===== src/rtl/text_renderer.sv =====
// Text-mode pixel pipeline between the VGA timing generator and the character ROM.
// Walks the text buffer in step with the active video window, fetches character codes from
// the text RAM, asks the character ROM for the matching glyph row and serializes it MSB-first
// into a 1-bit pixel stream with a blinking underline cursor. Timing signals are delayed to
// stay aligned with the pixel stream.
//
// Ports:
//   clk, rst_n                   clock, asynchronous active-low reset
//   de_in, hs_in, vs_in          timing from the generator (vs_in is an active-high level)
//   tram_addr, tram_readen       text RAM read request (readen is combinational from de_in)
//   tram_data                    text RAM data, valid 1 cycle after the address
//   crom_csel, crom_y,           char ROM glyph select / row select / read enable
//   crom_readen
//   crom_row                     char ROM row, valid 2 cycles after crom_csel
//   cursor_en/col/row            cursor enable and position (text cells)
//   pix_out                      pixel, 1 = foreground
//   de_out, hs_out, vs_out       timing delayed by 4 clk to match pix_out
module text_renderer #(
  parameter int unsigned WIDTH      = 4,
  parameter int unsigned BITS       = 4,
  parameter int unsigned COLS       = 80,
  parameter int unsigned ROWS       = 30,
  parameter int unsigned ADDRW      = 12,
  parameter int unsigned BLINK_LOG2 = 4
) (
  input  logic             clk,
  input  logic             rst_n,
  input  logic             de_in,
  input  logic             hs_in,
  input  logic             vs_in,
  output logic [ADDRW-1:0] tram_addr,
  output logic             tram_readen,
  input  logic [BITS-1:0]  tram_data,
  output logic [BITS-1:0]  crom_csel,
  output logic [2:0]       crom_y,
  output logic             crom_readen,
  input  logic [WIDTH-1:0] crom_row,
  input  logic             cursor_en,
  input  logic [6:0]       cursor_col,
  input  logic [4:0]       cursor_row,
  output logic             pix_out,
  output logic             de_out,
  output logic             hs_out,
  output logic             vs_out
);

  localparam int unsigned XW = (WIDTH > 1) ? $clog2(WIDTH) : 1;

  if (COLS * ROWS > (1 << ADDRW)) begin : g_bad_cfg
    $error("text_renderer: COLS*ROWS does not fit in the text RAM address space");
  end

  // Position counters
  logic [XW-1:0]       xsub_q, xsub_d;
  logic [6:0]          col_q, col_d;
  logic [2:0]          ysub_q, ysub_d;
  logic [4:0]          row_q, row_d;
  logic [ADDRW-1:0]    addr_q, addr_d;
  logic [ADDRW-1:0]    linebase_q, linebase_d;
  logic                de_prev_q, vs_prev_q;
  logic [BLINK_LOG2:0] blink_q, blink_d;

  // Pipeline alignment
  logic [3:0]          de_sr_q, hs_sr_q, vs_sr_q;
  logic [2:0]          ysub_d1_q;
  logic [XW-1:0]       xsub_d1_q, xsub_d2_q, xsub_d3_q;
  logic [2:0]          cur_sr_q;
  logic                pix_q;

  logic                cursor_hit;
  logic [XW-1:0]       bit_idx;
  logic                pix_d;

  always_comb begin
    xsub_d     = xsub_q;
    col_d      = col_q;
    addr_d     = addr_q;
    ysub_d     = ysub_q;
    row_d      = row_q;
    linebase_d = linebase_q;

    if (de_in) begin
      if (xsub_q == XW'(WIDTH - 1)) begin
        xsub_d = '0;
        col_d  = col_q + 7'd1;
        addr_d = addr_q + ADDRW'(1);
      end else begin
        xsub_d = xsub_q + XW'(1);
      end
    end else begin
      // Blanking reloads the start of the current text line.
      xsub_d = '0;
      col_d  = '0;
      addr_d = linebase_q;
    end

    // vsync level wins over the end-of-line step.
    if (vs_in) begin
      ysub_d     = '0;
      row_d      = '0;
      linebase_d = '0;
    end else if (de_prev_q && !de_in) begin
      ysub_d = ysub_q + 3'd1;  // wraps 7 -> 0 naturally
      if (ysub_q == 3'd7) begin
        row_d      = row_q + 5'd1;
        linebase_d = linebase_q + ADDRW'(COLS);
      end
    end

    blink_d = (vs_in && !vs_prev_q) ? blink_q + {{BLINK_LOG2{1'b0}}, 1'b1} : blink_q;
  end

  // Underline on the last glyph row of the cursor cell; visible while blink MSB is 0.
  assign cursor_hit = cursor_en & ~blink_q[BLINK_LOG2] & (ysub_q == 3'd7) &
                      (col_q == cursor_col) & (row_q == cursor_row);

  // Leftmost pixel is the glyph row MSB.
  assign bit_idx = XW'(WIDTH - 1) - xsub_d3_q;
  assign pix_d   = de_sr_q[2] & (crom_row[bit_idx] | cur_sr_q[2]);

  always_ff @(posedge clk or negedge rst_n) begin
    if (!rst_n) begin
      xsub_q     <= '0;
      col_q      <= '0;
      ysub_q     <= '0;
      row_q      <= '0;
      addr_q     <= '0;
      linebase_q <= '0;
      de_prev_q  <= 1'b0;
      vs_prev_q  <= 1'b0;
      blink_q    <= '0;
      de_sr_q    <= '0;
      hs_sr_q    <= '0;
      vs_sr_q    <= '0;
      ysub_d1_q  <= '0;
      xsub_d1_q  <= '0;
      xsub_d2_q  <= '0;
      xsub_d3_q  <= '0;
      cur_sr_q   <= '0;
      pix_q      <= 1'b0;
    end else begin
      xsub_q     <= xsub_d;
      col_q      <= col_d;
      ysub_q     <= ysub_d;
      row_q      <= row_d;
      addr_q     <= addr_d;
      linebase_q <= linebase_d;
      de_prev_q  <= de_in;
      vs_prev_q  <= vs_in;
      blink_q    <= blink_d;
      de_sr_q    <= {de_sr_q[2:0], de_in};
      hs_sr_q    <= {hs_sr_q[2:0], hs_in};
      vs_sr_q    <= {vs_sr_q[2:0], vs_in};
      ysub_d1_q  <= ysub_q;
      xsub_d1_q  <= xsub_q;
      xsub_d2_q  <= xsub_d1_q;
      xsub_d3_q  <= xsub_d2_q;
      cur_sr_q   <= {cur_sr_q[1:0], cursor_hit};
      pix_q      <= pix_d;
    end
  end

  assign tram_addr   = addr_q;
  assign tram_readen = de_in;
  assign crom_csel   = tram_data;
  assign crom_y      = ysub_d1_q;
  assign crom_readen = de_sr_q[0];
  assign pix_out     = pix_q;
  assign de_out      = de_sr_q[3];
  assign hs_out      = hs_sr_q[3];
  assign vs_out      = vs_sr_q[3];

endmodule


===== config.mk =====
export PLATFORM = ihp-sg13g2
export DESIGN_NAME = text_renderer
export DESIGN_NICKNAME = d
export VERILOG_FILES = /design/src/rtl/text_renderer.sv
export SDC_FILE = /design/constraint.sdc
export NUM_CORES = 1
export LEC_CHECK = 0
export ABC_CLOCK_PERIOD_IN_PS = 1600
export BUFFER_PORTS_ARGS = -buffer_cell sg13g2_buf_2
export CORE_AREA = 17 17 140 143
export DETAILED_ROUTE_END_ITERATION = 7
export DIE_AREA = 0 0 157 160
export GPL_ROUTABILITY_DRIVEN = 0
export PLACE_DENSITY = 0.61
export SETUP_SLACK_MARGIN = 0.15
export SLEW_MARGIN = 20
export SYNTH_ARGS = -nofsm -noshare
export SYNTH_HDL_FRONTEND = slang
export SYNTH_SLANG_ARGS = --single-unit
export TNS_END_PERCENT = 1

===== constraint.sdc =====
create_clock -name clk -period 1.6 [get_ports clk]
set_clock_uncertainty 0.15 [all_clocks]
set_input_delay 0.24 -clock clk [delete_from_list [all_inputs] [get_ports clk]]
set_output_delay 0.24 -clock clk [all_outputs]
set_load 0.05 [all_outputs]

Word-level counts from Yosys, hierarchy flattened. Cells that the tools add are included.

Add/subtract/negate cells: 8. $lt $le $gt $ge: 1. Eq/ne operators: 5. Multiplexer cells: 16. Bitwise gates (word level): 7. Reductions and logical operators: 7.

Operators by type and width (count): 12-bit two-way mux (5); 5-bit two-way mux (3); 7-bit two-way mux (2); 12-bit by 1-bit adder with 12-bit output, second input constant (1); 12-bit by 7-bit adder with 12-bit output, second input constant (1); 5-bit by 1-bit adder with 5-bit output, second input constant (2); 7-bit by 1-bit adder with 7-bit output, second input constant (1); 7-bit equality test (1); 3-bit two-way mux (2); 1-bit bitwise AND (5); 5-bit equality test (1); 2-bit two-way mux (2); 2-bit nonzero test (2); 3-bit by 1-bit adder with 3-bit output, second input constant (1); 3-bit equality test, second input constant (1); 2-bit by 3-bit < comparator with 1-bit output, second input constant (1); 2-bit by 1-bit adder with 2-bit output, second input constant (1); 1-bit binary-select mux with 2-bit select (1); 2-bit equality test, second input constant (1); 1-bit logical AND (2); 1-bit logical NOT (2); 2-bit by 1-bit inequality test with 1-bit output, second input constant (1); 2-bit AND reduction (1); 2-bit subtractor, first input constant (1); 3 further kinds (3).

Flip-flop bits (word level): 73. Input bits: 26. Logic and storage cells: 62. Output and inout bits: 25.

Logic depth before layout (Yosys ltp). Gate-level depths: netlist of the first run.

Depth after elaboration: 5. Mapped depth: 5. Depth with buffers taken out: 4.

Worst setup path before layout of the first run. Ideal clock, no wire load.

Path type: register to register. Start point: register addr_q[0] (netlist: tram_addr[0]). End point: register addr_q[11] (netlist: tram_addr[11]). Setup time: 0.128 ns. Path slack: 0.295 ns. Stages on the path, launching flop included: 5. Path buffers: 0. Clock period less this slack: 1.305 ns. Data required time: 1.322 ns. Arrival: 1.027 ns. Cell sequence: dfrbpq_1 -> nand4_1 -> nor4_1 -> xnor2_1 -> a21oi_1.

Cells in the longest elaborated chain, start to end: 3.

RTL lines: start, declared (RTL line 58) `logic [ADDRW-1:0] addr_q, addr_d;`; start signal, assigned (RTL line 146) `addr_q <= addr_d;`; 12-bit by 1-bit adder with 12-bit output (RTL line 86) `addr_d = addr_q + ADDRW'(1);`; 12-bit two-way mux (RTL line 83) `if (xsub_q == XW'(WIDTH - 1)) begin`; 12-bit two-way mux (RTL line 82) `if (de_in) begin`.

Every way passes these cells. The select of a mux whose other input is x is not followed. A chain may end at the register's enable or synchronous reset.

Worst setup path in the final report of the first run.
Start point: input port cursor_col[6]. End point: register cur_sr_q[0].

Cells in the longest elaborated chain, start to end: 3.

RTL lines: start, declared (RTL line 39) `input logic [6:0] cursor_col,`; 7-bit equality test (RTL line 115) `(col_q == cursor_col) & (row_q == cursor_row);`; 1-bit bitwise AND (RTL line 114) `assign cursor_hit = cursor_en & ~blink_q[BLINK_LOG2] & (ysub_q == 3'd7) &`; 1-bit bitwise AND (RTL line 115); net cursor_hit (RTL line 70) `logic cursor_hit;`; end signal, assigned (RTL line 158) `cur_sr_q <= {cur_sr_q[1:0], cursor_hit};`; end, declared (RTL line 67) `logic [2:0] cur_sr_q;`.

The timed path passes the listed nets, and every way through them passes these cells.

==> impl_metrics.sql, run 1 <==
INSERT INTO impl_metrics (metric_group, metric, value, unit) VALUES
('floorplan', 'tap_cells', '0', ''),
('final_layout', 'fillCellCount', '883', ''),
('clocking', 'latest_clock_arrival_within_the_worst_skew_pair', '330', 'ps'),
('route', 'wirelength_metal2', '4.64', 'mm'),
('placement', 'dpl_worst_slack', '324', 'ps'),
('final_layout', 'final_layout_size_suffix_gt1_share', '18.4', '%'),
('clocking', 'cts_max_level', '4', ''),
('sta', 'max_clock_freq', '740', 'MHz'),
('yosys', 'synth_most_common_cell', 'sg13g2_dfrbpq_1', ''),
('power_and_ir_drop', 'leakage', '0.576', 'uW'),
('route', 'detail_route.first_pass.iterations', '4', ''),
('sta', 'report.final.hold_viol_count', '0', ''),
('clocking', 'clock-root-buffer', 'sg13g2_buf_4', ''),
('placement', 'placement.io_buffers', '42', ''),
('clocking', 'postCtsHoldBufs', '6', ''),
('run_status', 'status', 'finished with violations', ''),
('power_and_ir_drop', 'power.share.combinational', '5.5', '%'),
('sta', 'setup_violations', '0', ''),
('yosys', 'synthesis.area', '5160', 'sq um'),
('floorplan', 'rows', '32', ''),
('setup_path', 'rr_worst_depth', '4', ''),
('grt', 'track_usage', '4.69', '%'),
('setup_path', 'cp_data_arrival_time', '1380', 'ps'),
('route', 'vias', '1847', ''),
('placement', 'place_hpwl', '6.09', 'mm'),
('yosys', 'post_synth_inst_count', '245', ''),
('clocking', 'postCtsSetupRepairBufs', '0', ''),
('floorplan', 'die_area', '25100', 'sq um'),
('sta', 'min_hold_slack', '27.8', 'ps'),
('yosys', 'synth_fp_nets', '271', ''),
('power_and_ir_drop', 'power_report.internal_total', '3280', 'uW'),
('route', 'drt_iter0_drc', '103', ''),
('floorplan', 'boundaryPins', '51', ''),
('grt', 'globalRoute.totalOverflow', '0', ''),
('route', 'vias_per_cell', '5.58', ''),
('route', 'routedWlPerCell', '24.1', 'um'),
('min_path', 'min-delay-path-class', 'in2reg', ''),
('route', 'drt_drc_violations_left', '0', ''),
('sta', 'drv_slew', '0', ''),
('sta', 'final_critical_path_setup_slack', '250', 'ps'),
('sta', 'pins_over_their_fanout_limit', '1', ''),
('setup_path', 'timing.critical_path.to_type', 'flip-flop', ''),
('final_layout', 'flow.area_growth_from_synthesis', '19.4', '%'),
('grt', 'initial_antenna_violation_count', '0', ''),
('yosys', 'synth_flop_cell', 'sg13g2_dfrbpq_1', ''),
('setup_path', 'critical_path_peak_fanout', '1', ''),
('setup_path', 'critPathKind', 'in2reg', ''),
('route', 'drt_wl_total', '7.99', 'mm'),
('clocking', 'cts_buffer_depth', '2', ''),
('sta', 'max_slew_margin', '87.7', '%'),
('power_and_ir_drop', 'power', '3920', 'uW'),
('sta', 'grt_setup_unrepaired', 'false', ''),
('floorplan', 'chipWidth', '157', 'um'),
('grt', 'grt_start_max_net_pins', '17', ''),
('power_and_ir_drop', 'power_per_cell_area', '637', 'nW/um^2'),
('power_and_ir_drop', 'power_switching', '646', 'uW'),
('clocking', 'clock_sink_count', '67', ''),
('min_path', 'hold-path-cell-count', '3', ''),
('route', 'metal3_wirelength', '3.29', 'mm'),
('setup_path', 'r2r-start', 'row_q[0]$_DFFE_PN0P_', ''),
('min_path', 'hold_path_end', 'tram_addr[8]$_DFFE_PN0P_', ''),
('sta', 'timing_worst_slew_pin_value', '308', 'ps'),
('power_and_ir_drop', 'peakVddDrop', '0.00718', 'V'),
('sta', 'finalCriticalPeriod', '1350', 'ps'),
('power_and_ir_drop', 'sequential_share_of_power', '62.7', '%'),
('sta', 'final_min_period_over_clock_period', '84.4', '%'),
('setup_path', 'r2r-end', 'cur_sr_q[0]$_DFF_PN0_', ''),
('power_and_ir_drop', 'pwr-share-clk', '31.8', '%'),
('run_status', 'violations', 'max-fanout violations', ''),
('yosys', 'synth.top_cells.by_area', 'sg13g2_dfrbpq_1 64%, sg13g2_xnor2_1 9.8%, sg13g2_xor2_1 5.1%', ''),
('clocking', 'cts_buffers', '17', '');
==> power groups by stage <==
stage,Sequential (uW),Clock (uW),Combinational (uW)
final,2460,1250,217
after global routing,2470,1360,237
after CTS,2460,1280,222
after detailed placement,2480,0,213
after global placement,2480,0,210
after floorplan,2510,0,95.8
==> registers in the layout (all words and copies together) (netlist names) <==
register    flops
crom_y          3
row_q           5
xsub_q          2
hs_sr_q         4
blink_q         5
ysub_q          3
xsub_d3_q       2
xsub_d1_q       2
tram_addr      12
col_q           7
linebase_q      8
cur_sr_q        3
xsub_d2_q       2
vs_sr_q         4
pix_out         1
de_sr_q         4
==> per-layer routing <==
metal	track usage, %	vias to the layer above
Metal1	-	1031
Metal2	11.9	807
Metal3	7.30	9
Metal4	0.0175	0
Metal5	0	-
==> through the flow <==
stage / area, sq um / instances / util [%]
2_1_floorplan: 5160 / 245 / -
3_3_place_gp: 5600 / 295 / 37.8
3_5_place_dp: 5600 / 295 / 37.8
4_1_cts: 6160 / 331 / 41.6
5_1_grt: 6160 / 331 / 41.6
6_report: 6160 / 331 / 41.6
==> area by class of cell <==
class / instances / area, sq um / area share (%)
sequential: 67 / 3280 / 53.3
multi-input combinational: 162 / 1770 / 28.7
timing repair buffer: 67 / 619 / 10.0
clock buffer: 17 / 392 / 6.36
clock inverter: 13 / 70.8 / 1.15
inverter: 5 / 27.2 / 0.442
==> cell families after synthesis <==
family	after synthesis	share of synthesized area [%]
AOI/OAI and AO/OA	10	1.76
xor gates and xnor gates	53	14.9
buffers and inverters	16	2.11
DFF	67	63.6
muxes	1	0.738
and+or+nand+nor	98	16.9
==> worst max path at each step <==
| stage | startpoint | to | slack, ps | depth (start not counted) |
|---|---|---|---|---|
| finish | cursor_col[6] | cur_sr_q[0]$_DFF_PN0_ | 250 | 6 |
| global route | cursor_col[6] | cur_sr_q[0]$_DFF_PN0_ | 180 | 6 |
| CTS | cursor_col[6] | cur_sr_q[0]$_DFF_PN0_ | 250 | 6 |
| detailed placement | tram_addr[0]$_DFFE_PN0P_ | tram_addr[11]$_DFFE_PN0P_ | 320 | 4 |
| global placement | tram_addr[0]$_DFFE_PN0P_ | tram_addr[11]$_DFFE_PN0P_ | 320 | 4 |
| floorplan | tram_addr[0]$_DFFE_PN0P_ | tram_addr[11]$_DFFE_PN0P_ | 300 | 4 |
==> worst max-delay path: stages <==
cell and delay [ps]:
sg13g2_dlygate4sd3_1 360, sg13g2_buf_2 80, sg13g2_xnor2_1 70, sg13g2_nand4_1 100, sg13g2_dlygate4sd3_1 400, sg13g2_nor4_1 130
==> layout by cell type (no fill, tap or decap), drive strengths merged <==
cell type / n
inv: 18
nand4: 11
nor4: 10
nand3: 11
xnor2: 35
nand2b: 1
a21oi: 9
dfrbpq: 67
and2: 14
xor2: 18
and3: 1
nor3: 5
nor2b: 3
nor2: 28
buf: 78
dlygate4sd3: 6
nand2: 12
mux4: 1
o21ai: 1
and4: 2
Note: power is estimated with default switching activity, not from simulation.
==> inputs of run 2 (changes only) <==
Settings changed: ABC_CLOCK_PERIOD_IN_PS 1600 to 1400.
Clock period 1.6 ns to 1.4 ns, I/O delays scaled along.
==> run 2 against run 1 <==
Net effect: the run still ends with max-fanout violations unresolved; global-route usage about the same; worst hold slack worse by 9.4 ps; sequential power rose by 14%; critical endpoint is now tram_addr[11]$_DFFE_PN0P_; largest cell class unchanged.
==> impl_metrics.sql, run 2 (synthesis results as in run 1) <==
INSERT INTO impl_metrics (metric_group, metric, value, unit) VALUES
('final_layout', 'final_core_util', '42.3', '%'),
('placement', 'placed_area', '5610', 'sq um'),
('final_layout', 'fin_nets', '352', ''),
('clocking', 'clock_sink_count', '67', ''),
('clocking', 'cts.reportedPaths.clkPinSlew', '30', 'ps'),
('grt', 'initial_antenna_violation_count', '0', ''),
('floorplan', 'die_h', '160', 'um'),
('clocking', 'cts_buffers', '17', ''),
('placement', 'place_hpwl', '6.11', 'mm'),
('floorplan', 'chipWidth', '157', 'um'),
('final_layout', 'final_layout_size_suffix_gt1_share', '20.4', '%'),
('route', 'detail_route.first_pass.iterations', '4', ''),
('floorplan', 'rows', '32', ''),
('sta', 'grt_setup_unrepaired', 'true', ''),
('clocking', 'tritoncts', 'done', ''),
('setup_path', 'critical_path_peak_fanout', '8', ''),
('floorplan', 'boundaryPins', '51', ''),
('final_layout', 'antenna_cells', '0', ''),
('sta', 'setup_violations', '0', ''),
('clocking', 'clock-root-buffer', 'sg13g2_buf_4', ''),
('setup_path', 'timing.critical_path.to_type', 'flip-flop', ''),
('floorplan', 'die_area', '25100', 'sq um'),
('final_layout', 'layout.cells.most_common', 'sg13g2_dfrbpq_1', ''),
('grt', 'grt_start_max_net_pins', '17', ''),
('sta', 'max_clock_freq', '850', 'MHz'),
('route', 'drt_wl_total', '8.30', 'mm'),
('clocking', 'latest_clock_arrival_within_the_worst_skew_pair', '330', 'ps'),
('sta', 'pins_over_their_fanout_limit', '1', ''),
('sta', 'min_hold_slack', '18.4', 'ps'),
('floorplan', 'tap_cells', '0', ''),
('run_status', 'violations', 'max-fanout violations', ''),
('setup_path', 'cp_data_arrival_time', '1230', 'ps'),
('min_path', 'min-delay-path-class', 'in2reg', ''),
('power_and_ir_drop', 'power_per_cell_area', '718', 'nW/um^2'),
('grt', 'track_usage', '4.70', '%'),
('run_status', 'status', 'finished with violations', ''),
('sta', 'finalSetupTns', '0', 'ps'),
('setup_path', 'timing.critical_path.required', '1450', 'ps'),
('route', 'drt_iter0_drc', '90', ''),
('final_layout', 'flow.area_growth_from_synthesis', '21.4', '%'),
('placement', 'placement.io_buffers', '42', ''),
('final_layout', 'most-common-layout-cells', '63 x sg13g2_dfrbpq_1, 45 x sg13g2_buf_2, 35 x sg13g2_xnor2_1', ''),
('route', 'top_layer', 'Metal4', ''),
('route', 'detail-route-antenna-nets', '0', ''),
('grt', 'first_pass_grt_wire_length', '13.1', 'mm'),
('setup_path', 'critPathKind', 'reg2reg', ''),
('grt', 'grt_pass1_vias', '2043', ''),
('floorplan', 'initial_core_utilization', '34.9', '%'),
('final_layout', 'finish.instance_area', '6270', 'sq um'),
('route', 'drt_drc_violations_left', '0', ''),
('clocking', 'cts_max_level', '4', ''),
('route', 'wirelength_metal2', '4.65', 'mm'),
('power_and_ir_drop', 'leakage', '0.569', 'uW'),
('run', 'maxCapViolCount', '0', ''),
('grt', 'globalRoute.totalOverflow', '0', ''),
('sta', 'drv_slew', '0', ''),
('clocking', 'cts_buffer_depth', '2', ''),
('sta', 'final_min_period_over_clock_period', '84.0', '%'),
('route', 'vias', '1919', ''),
('route', 'wl_metal4', '127', 'um'),
('setup_path', 'critical_path.startpoint_type', 'flip-flop', ''),
('sta', 'max_slew_margin', '90.4', '%'),
('sta', 'finalCriticalPeriod', '1180', 'ps'),
('sta', 'report.final.hold_viol_count', '0', ''),
('power_and_ir_drop', 'peakVddDrop', '0.00634', 'V'),
('final_layout', 'flip_flop_count_of_the_largest_register_all_copies_and_words_added', '12', ''),
('route', 'routedWlPerCell', '24.5', 'um'),
('power_and_ir_drop', 'power', '4500', 'uW'),
('sta', 'timing_worst_slew_pin_value', '241', 'ps'),
('route', 'metal3_wirelength', '3.52', 'mm'),
('route', 'vias_per_cell', '5.68', ''),
('floorplan', 'core_region_area', '14800', 'sq um');
-- run 2: changes by cell type in the layout (fill, tap and decap cells not counted), sizes merged --
cell,before,now
dlygate4sd3,6,9
buf,78,82
-- run 2: final timing paths --
path                                              from                        end  slack (ps)  depth (start not counted)
worst max-delay path               xsub_q[0]$_DFF_PN0_  tram_addr[11]$_DFFE_PN0P_         220                          5
worst min-delay path                             de_in       de_sr_q[0]$_DFF_PN0_          20                          2
worst max register to register     xsub_q[0]$_DFF_PN0_  tram_addr[11]$_DFFE_PN0P_         220                          5
worst min register to register  xsub_d1_q[0]$_DFF_PN0_     xsub_d2_q[0]$_DFF_PN0_          40                          0
max in group asynchronous                        rst_n        crom_y[1]$_DFF_PN0_         330                          4
min in group asynchronous                        rst_n      cur_sr_q[0]$_DFF_PN0_         330                          2
-- run 2: final cells by class --
| type | count | area (sq um) |
|---|---|---|
| clock buffer | 18 | 399 |
| clock inverter | 13 | 70.8 |
| fill | 883 | 8540 |
| inverter | 5 | 27.2 |
| multi-input combinational | 162 | 1770 |
| sequential | 67 | 3290 |
| timing repair buffer | 73 | 708 |
-- run 2: per-stage QoR --
stage / instances / setup slack [ps]
2_1_floorplan: 245 / 219
3_3_place_gp: 295 / 192
3_5_place_dp: 295 / 180
4_1_cts: 335 / 189
5_1_grt: 338 / 137
6_report: 338 / 224
-- run 2: repair_timing --
| action | CTS | global route |
|---|---|---|
| hold endpoints to repair | 9 | 0 |
| gates resized for setup | 0 | 0 |
| hold buffers | 9 | 0 |
| setup endpoints to repair | 0 | 3 |
| setup buffers | 0 | 3 |
-- run 2: where the power goes --
part	internal, uW	total (uW)	switching (uW)
logic	116	256	140
clock network	895	1430	534
registers	2750	2810	64.2
total	3760	4500	738
-- run 2: layer usage --
layer   track usage [%]  up-vias
Metal5                0        -
Metal3             7.41       20
Metal1                -     1049
Metal2             11.6      850
Metal4            0.210        0
-- run 2: critical path: stages, from the launching register on --
cell and delay, ps:
sg13g2_dfrbpq_1 270, sg13g2_nand3_1 120, sg13g2_buf_4 110, sg13g2_nor4_1 190
sg13g2_xnor2_1 140, sg13g2_a21oi_1 80
==> inputs of run 3 (changes only) <==
Settings changed: ABC_CLOCK_PERIOD_IN_PS 1400 to 1100.
Clock period 1.4 ns to 1.1 ns, I/O delays scaled along.
==> run 3 against run 2 <==
Net effect: the run ends with negative hold slack, max-fanout violations unresolved; first-iteration DRC count rose by 91%; register-to-register slack got worse by 210 ps; count of clock-buffer cells in the layout rose by 1; setup slack got worse by 210 ps; clock power rose by 29%; fmax rose by 8.3%; cell area rose by 18%; worst hold slack got worse by 26 ps.
==> impl_metrics.sql, run 3 (synthesis results as in run 1) <==
INSERT INTO impl_metrics (metric_group, metric, value, unit) VALUES
('run_status', 'status', 'finished with violations', ''),
('run_status', 'violations', 'negative hold slack, max-fanout violations', ''),
('sta', 'max_slew_margin', '91.4', '%'),
('min_path', 'hold-path-cell-count', '4', ''),
('grt', 'grt_pass1_vias', '2195', ''),
('clocking', 'tritoncts', 'done', ''),
('final_layout', 'flip_flop_count_of_the_largest_register_all_copies_and_words_added', '12', ''),
('route', 'detail_route.first_pass.iterations', '4', ''),
('clocking', 'latest_clock_arrival_within_the_worst_skew_pair', '340', 'ps'),
('route', 'routedWlPerCell', '24.2', 'um'),
('floorplan', 'rows', '32', ''),
('grt', 'first_pass_grt_wire_length', '14.1', 'mm'),
('sta', 'grt_setup_unrepaired', 'true', ''),
('route', 'drt_drc_violations_left', '0', ''),
('grt', 'initial_antenna_violation_count', '0', ''),
('final_layout', 'final_layout_size_suffix_gt1_share', '35.1', '%'),
('final_layout', 'final_cell_count_no_fill', '379', ''),
('grt', 'globalRoute.totalOverflow', '0', ''),
('min_path', 'min-delay-path-class', 'in2reg', ''),
('placement', 'place_hpwl', '6.41', 'mm'),
('clocking', 'postCtsHoldBufs', '8', ''),
('placement', 'place_inst', '329', ''),
('route', 'drt_wl_total', '9.17', 'mm'),
('sta', 'max_clock_freq', '920', 'MHz'),
('setup_path', 'r2r-start', 'tram_addr[2]$_DFFE_PN0P_', ''),
('min_path', 'hold_path.startpoint', 'vs_in', ''),
('route', 'drt_iter0_drc', '172', ''),
('route', 'metal3_wirelength', '3.63', 'mm'),
('floorplan', 'core_region_area', '14800', 'sq um'),
('sta', 'min_hold_slack', '-7.17', 'ps'),
('floorplan', 'tap_cells', '0', ''),
('setup_path', 'rr_worst_depth', '6', ''),
('clocking', 'clock-root-buffer', 'sg13g2_buf_4', ''),
('route', 'wirelength_metal2', '5.39', 'mm'),
('grt', 'grt_start_max_net_pins', '17', ''),
('placement', 'placed_area', '5940', 'sq um'),
('final_layout', 'flow.area_growth_from_synthesis', '43.3', '%'),
('floorplan', 'initial_core_utilization', '34.9', '%'),
('power_and_ir_drop', 'leakage', '0.531', 'uW'),
('setup_path', 'timing.critical_path.to_type', 'flip-flop', ''),
('clocking', 'cts_max_level', '4', ''),
('grt', 'track_usage', '5.06', '%'),
('sta', 'setup_violations', '0', ''),
('sta', 'report.final.hold_viol_count', '3', ''),
('setup_path', 'critical_path.startpoint_type', 'flip-flop', ''),
('route', 'top_layer', 'Metal4', ''),
('route', 'vias_per_cell', '5.54', ''),
('route', 'vias', '2098', ''),
('sta', 'pins_over_their_fanout_limit', '1', ''),
('setup_path', 'timing.critical_path.required', '1160', 'ps'),
('final_layout', 'layout.cells.most_common', 'sg13g2_dfrbpq_1', ''),
('sta', 'final_min_period_over_clock_period', '98.8', '%'),
('sta', 'finalCriticalPeriod', '1090', 'ps'),
('clocking', 'cts.reportedPaths.clkPinSlew', '30', 'ps'),
('clocking', 'cts_buffer_depth', '2', ''),
('clocking', 'cts_buffers', '17', ''),
('setup_path', 'cp_data_arrival_time', '1140', 'ps'),
('route', 'wl_metal4', '147', 'um'),
('setup_path', 'r2r-end', 'tram_addr[11]$_DFFE_PN0P_', ''),
('route', 'detail-route-antenna-nets', '0', ''),
('final_layout', 'final_core_util', '50.0', '%'),
('setup_path', 'worst_r2r_setup_slack', '10', 'ps'),
('power_and_ir_drop', 'peakVddDrop', '0.0119', 'V'),
('placement', 'placement.io_buffers', '42', ''),
('sta', 'timing_worst_slew_pin_value', '216', 'ps'),
('clocking', 'clock_sink_count', '67', ''),
('floorplan', 'die_h', '160', 'um'),
('floorplan', 'chipWidth', '157', 'um'),
('power_and_ir_drop', 'power_per_cell_area', '795', 'nW/um^2'),
('run', 'maxCapViolCount', '0', ''),
('floorplan', 'die_area', '25100', 'sq um'),
('setup_path', 'critical_path_peak_fanout', '3', ''),
('min_path', 'hold_path_end', 'blink_q[0]$_DFFE_PN0P_', ''),
('setup_path', 'critPathKind', 'reg2reg', ''),
('final_layout', 'most-common-layout-cells', '46 x sg13g2_dfrbpq_1, 43 x sg13g2_buf_8, 38 x sg13g2_buf_1', ''),
('final_layout', 'fin_nets', '392', ''),
('final_layout', 'finish.instance_area', '7400', 'sq um'),
('sta', 'drv_slew', '0', ''),
('final_layout', 'antenna_cells', '0', ''),
('floorplan', 'boundaryPins', '51', '');
run 3: cell count changes in the layout (fill, tap and decap cells not counted), sizes merged:
cell,change
dlygate4sd3,-1
buf,+42
run 3: metrics by stage:
| stage | setup slack [ps] | setup TNS, ps | hold slack (ps) | total power [uW] |
|---|---|---|---|---|
| 2_1_floorplan | -68.0 | -183 | 33.6 | 3790 |
| 3_3_place_gp | -37.8 | -72.4 | 34.1 | 3950 |
| 3_5_place_dp | -44.9 | -73.7 | 34.2 | 3960 |
| 4_1_cts | 24.6 | 0 | -45.6 | 5840 |
| 5_1_grt | -80.3 | -366 | -25.7 | 6080 |
| 6_report | 13.6 | 0 | -7.17 | 5880 |
run 3: worst max-delay path, cell delays in order (launching register included):
cell	delay [ps]
sg13g2_dfrbpq_2	200
sg13g2_nand4_1	110
sg13g2_buf_2	120
sg13g2_buf_1	80
sg13g2_nor4_2	110
sg13g2_xnor2_1	120
sg13g2_a21oi_1	70
run 3: how the worst max path moves through the flow:
stage | startpoint | to | slack [ps]
floorplan | tram_addr[1]$_DFFE_PN0P_ | tram_addr[10]$_DFFE_PN0P_ | -70
global placement | tram_addr[2]$_DFFE_PN0P_ | tram_addr[7]$_DFFE_PN0P_ | -40
detailed placement | tram_addr[2]$_DFFE_PN0P_ | tram_addr[7]$_DFFE_PN0P_ | -40
CTS | tram_addr[2]$_DFFE_PN0P_ | tram_addr[2] | 20
global route | tram_addr[8]$_DFFE_PN0P_ | tram_addr[11]$_DFFE_PN0P_ | -80
finish | tram_addr[2]$_DFFE_PN0P_ | tram_addr[11]$_DFFE_PN0P_ | 10
run 3: routing by layer:
metal   GRT usage, %  vias to the layer above
Metal1             -                     1134
Metal4             0                        0
Metal2          13.2                      935
Metal5             0                        -
Metal3          7.60                       29
run 3: layout make-up:
| class | instances | area (sq um) |
|---|---|---|
| Clock buffer | 19 | 406 |
| Sequential cell | 67 | 3320 |
| Multi-Input combinational cell | 162 | 1950 |
| Timing Repair Buffer | 113 | 1620 |
| Inverter | 5 | 27.2 |
| Clock inverter | 13 | 70.8 |
| Fill cell | 801 | 7410 |
run 3: what timing repair did:
action | CTS | global route
setup buffers | 8 | 2
endpoints found under the setup margin | 50 | 55
resized for setup | 35 | 76
pin swaps | 5 | 48
hold endpoints to repair | 16 | 4
run 3: power by group:
part	total, uW	internal [uW]	switching [uW]
logic	452	244	207
clock network	1840	1150	689
registers	3590	3510	79.4
total	5880	4900	975
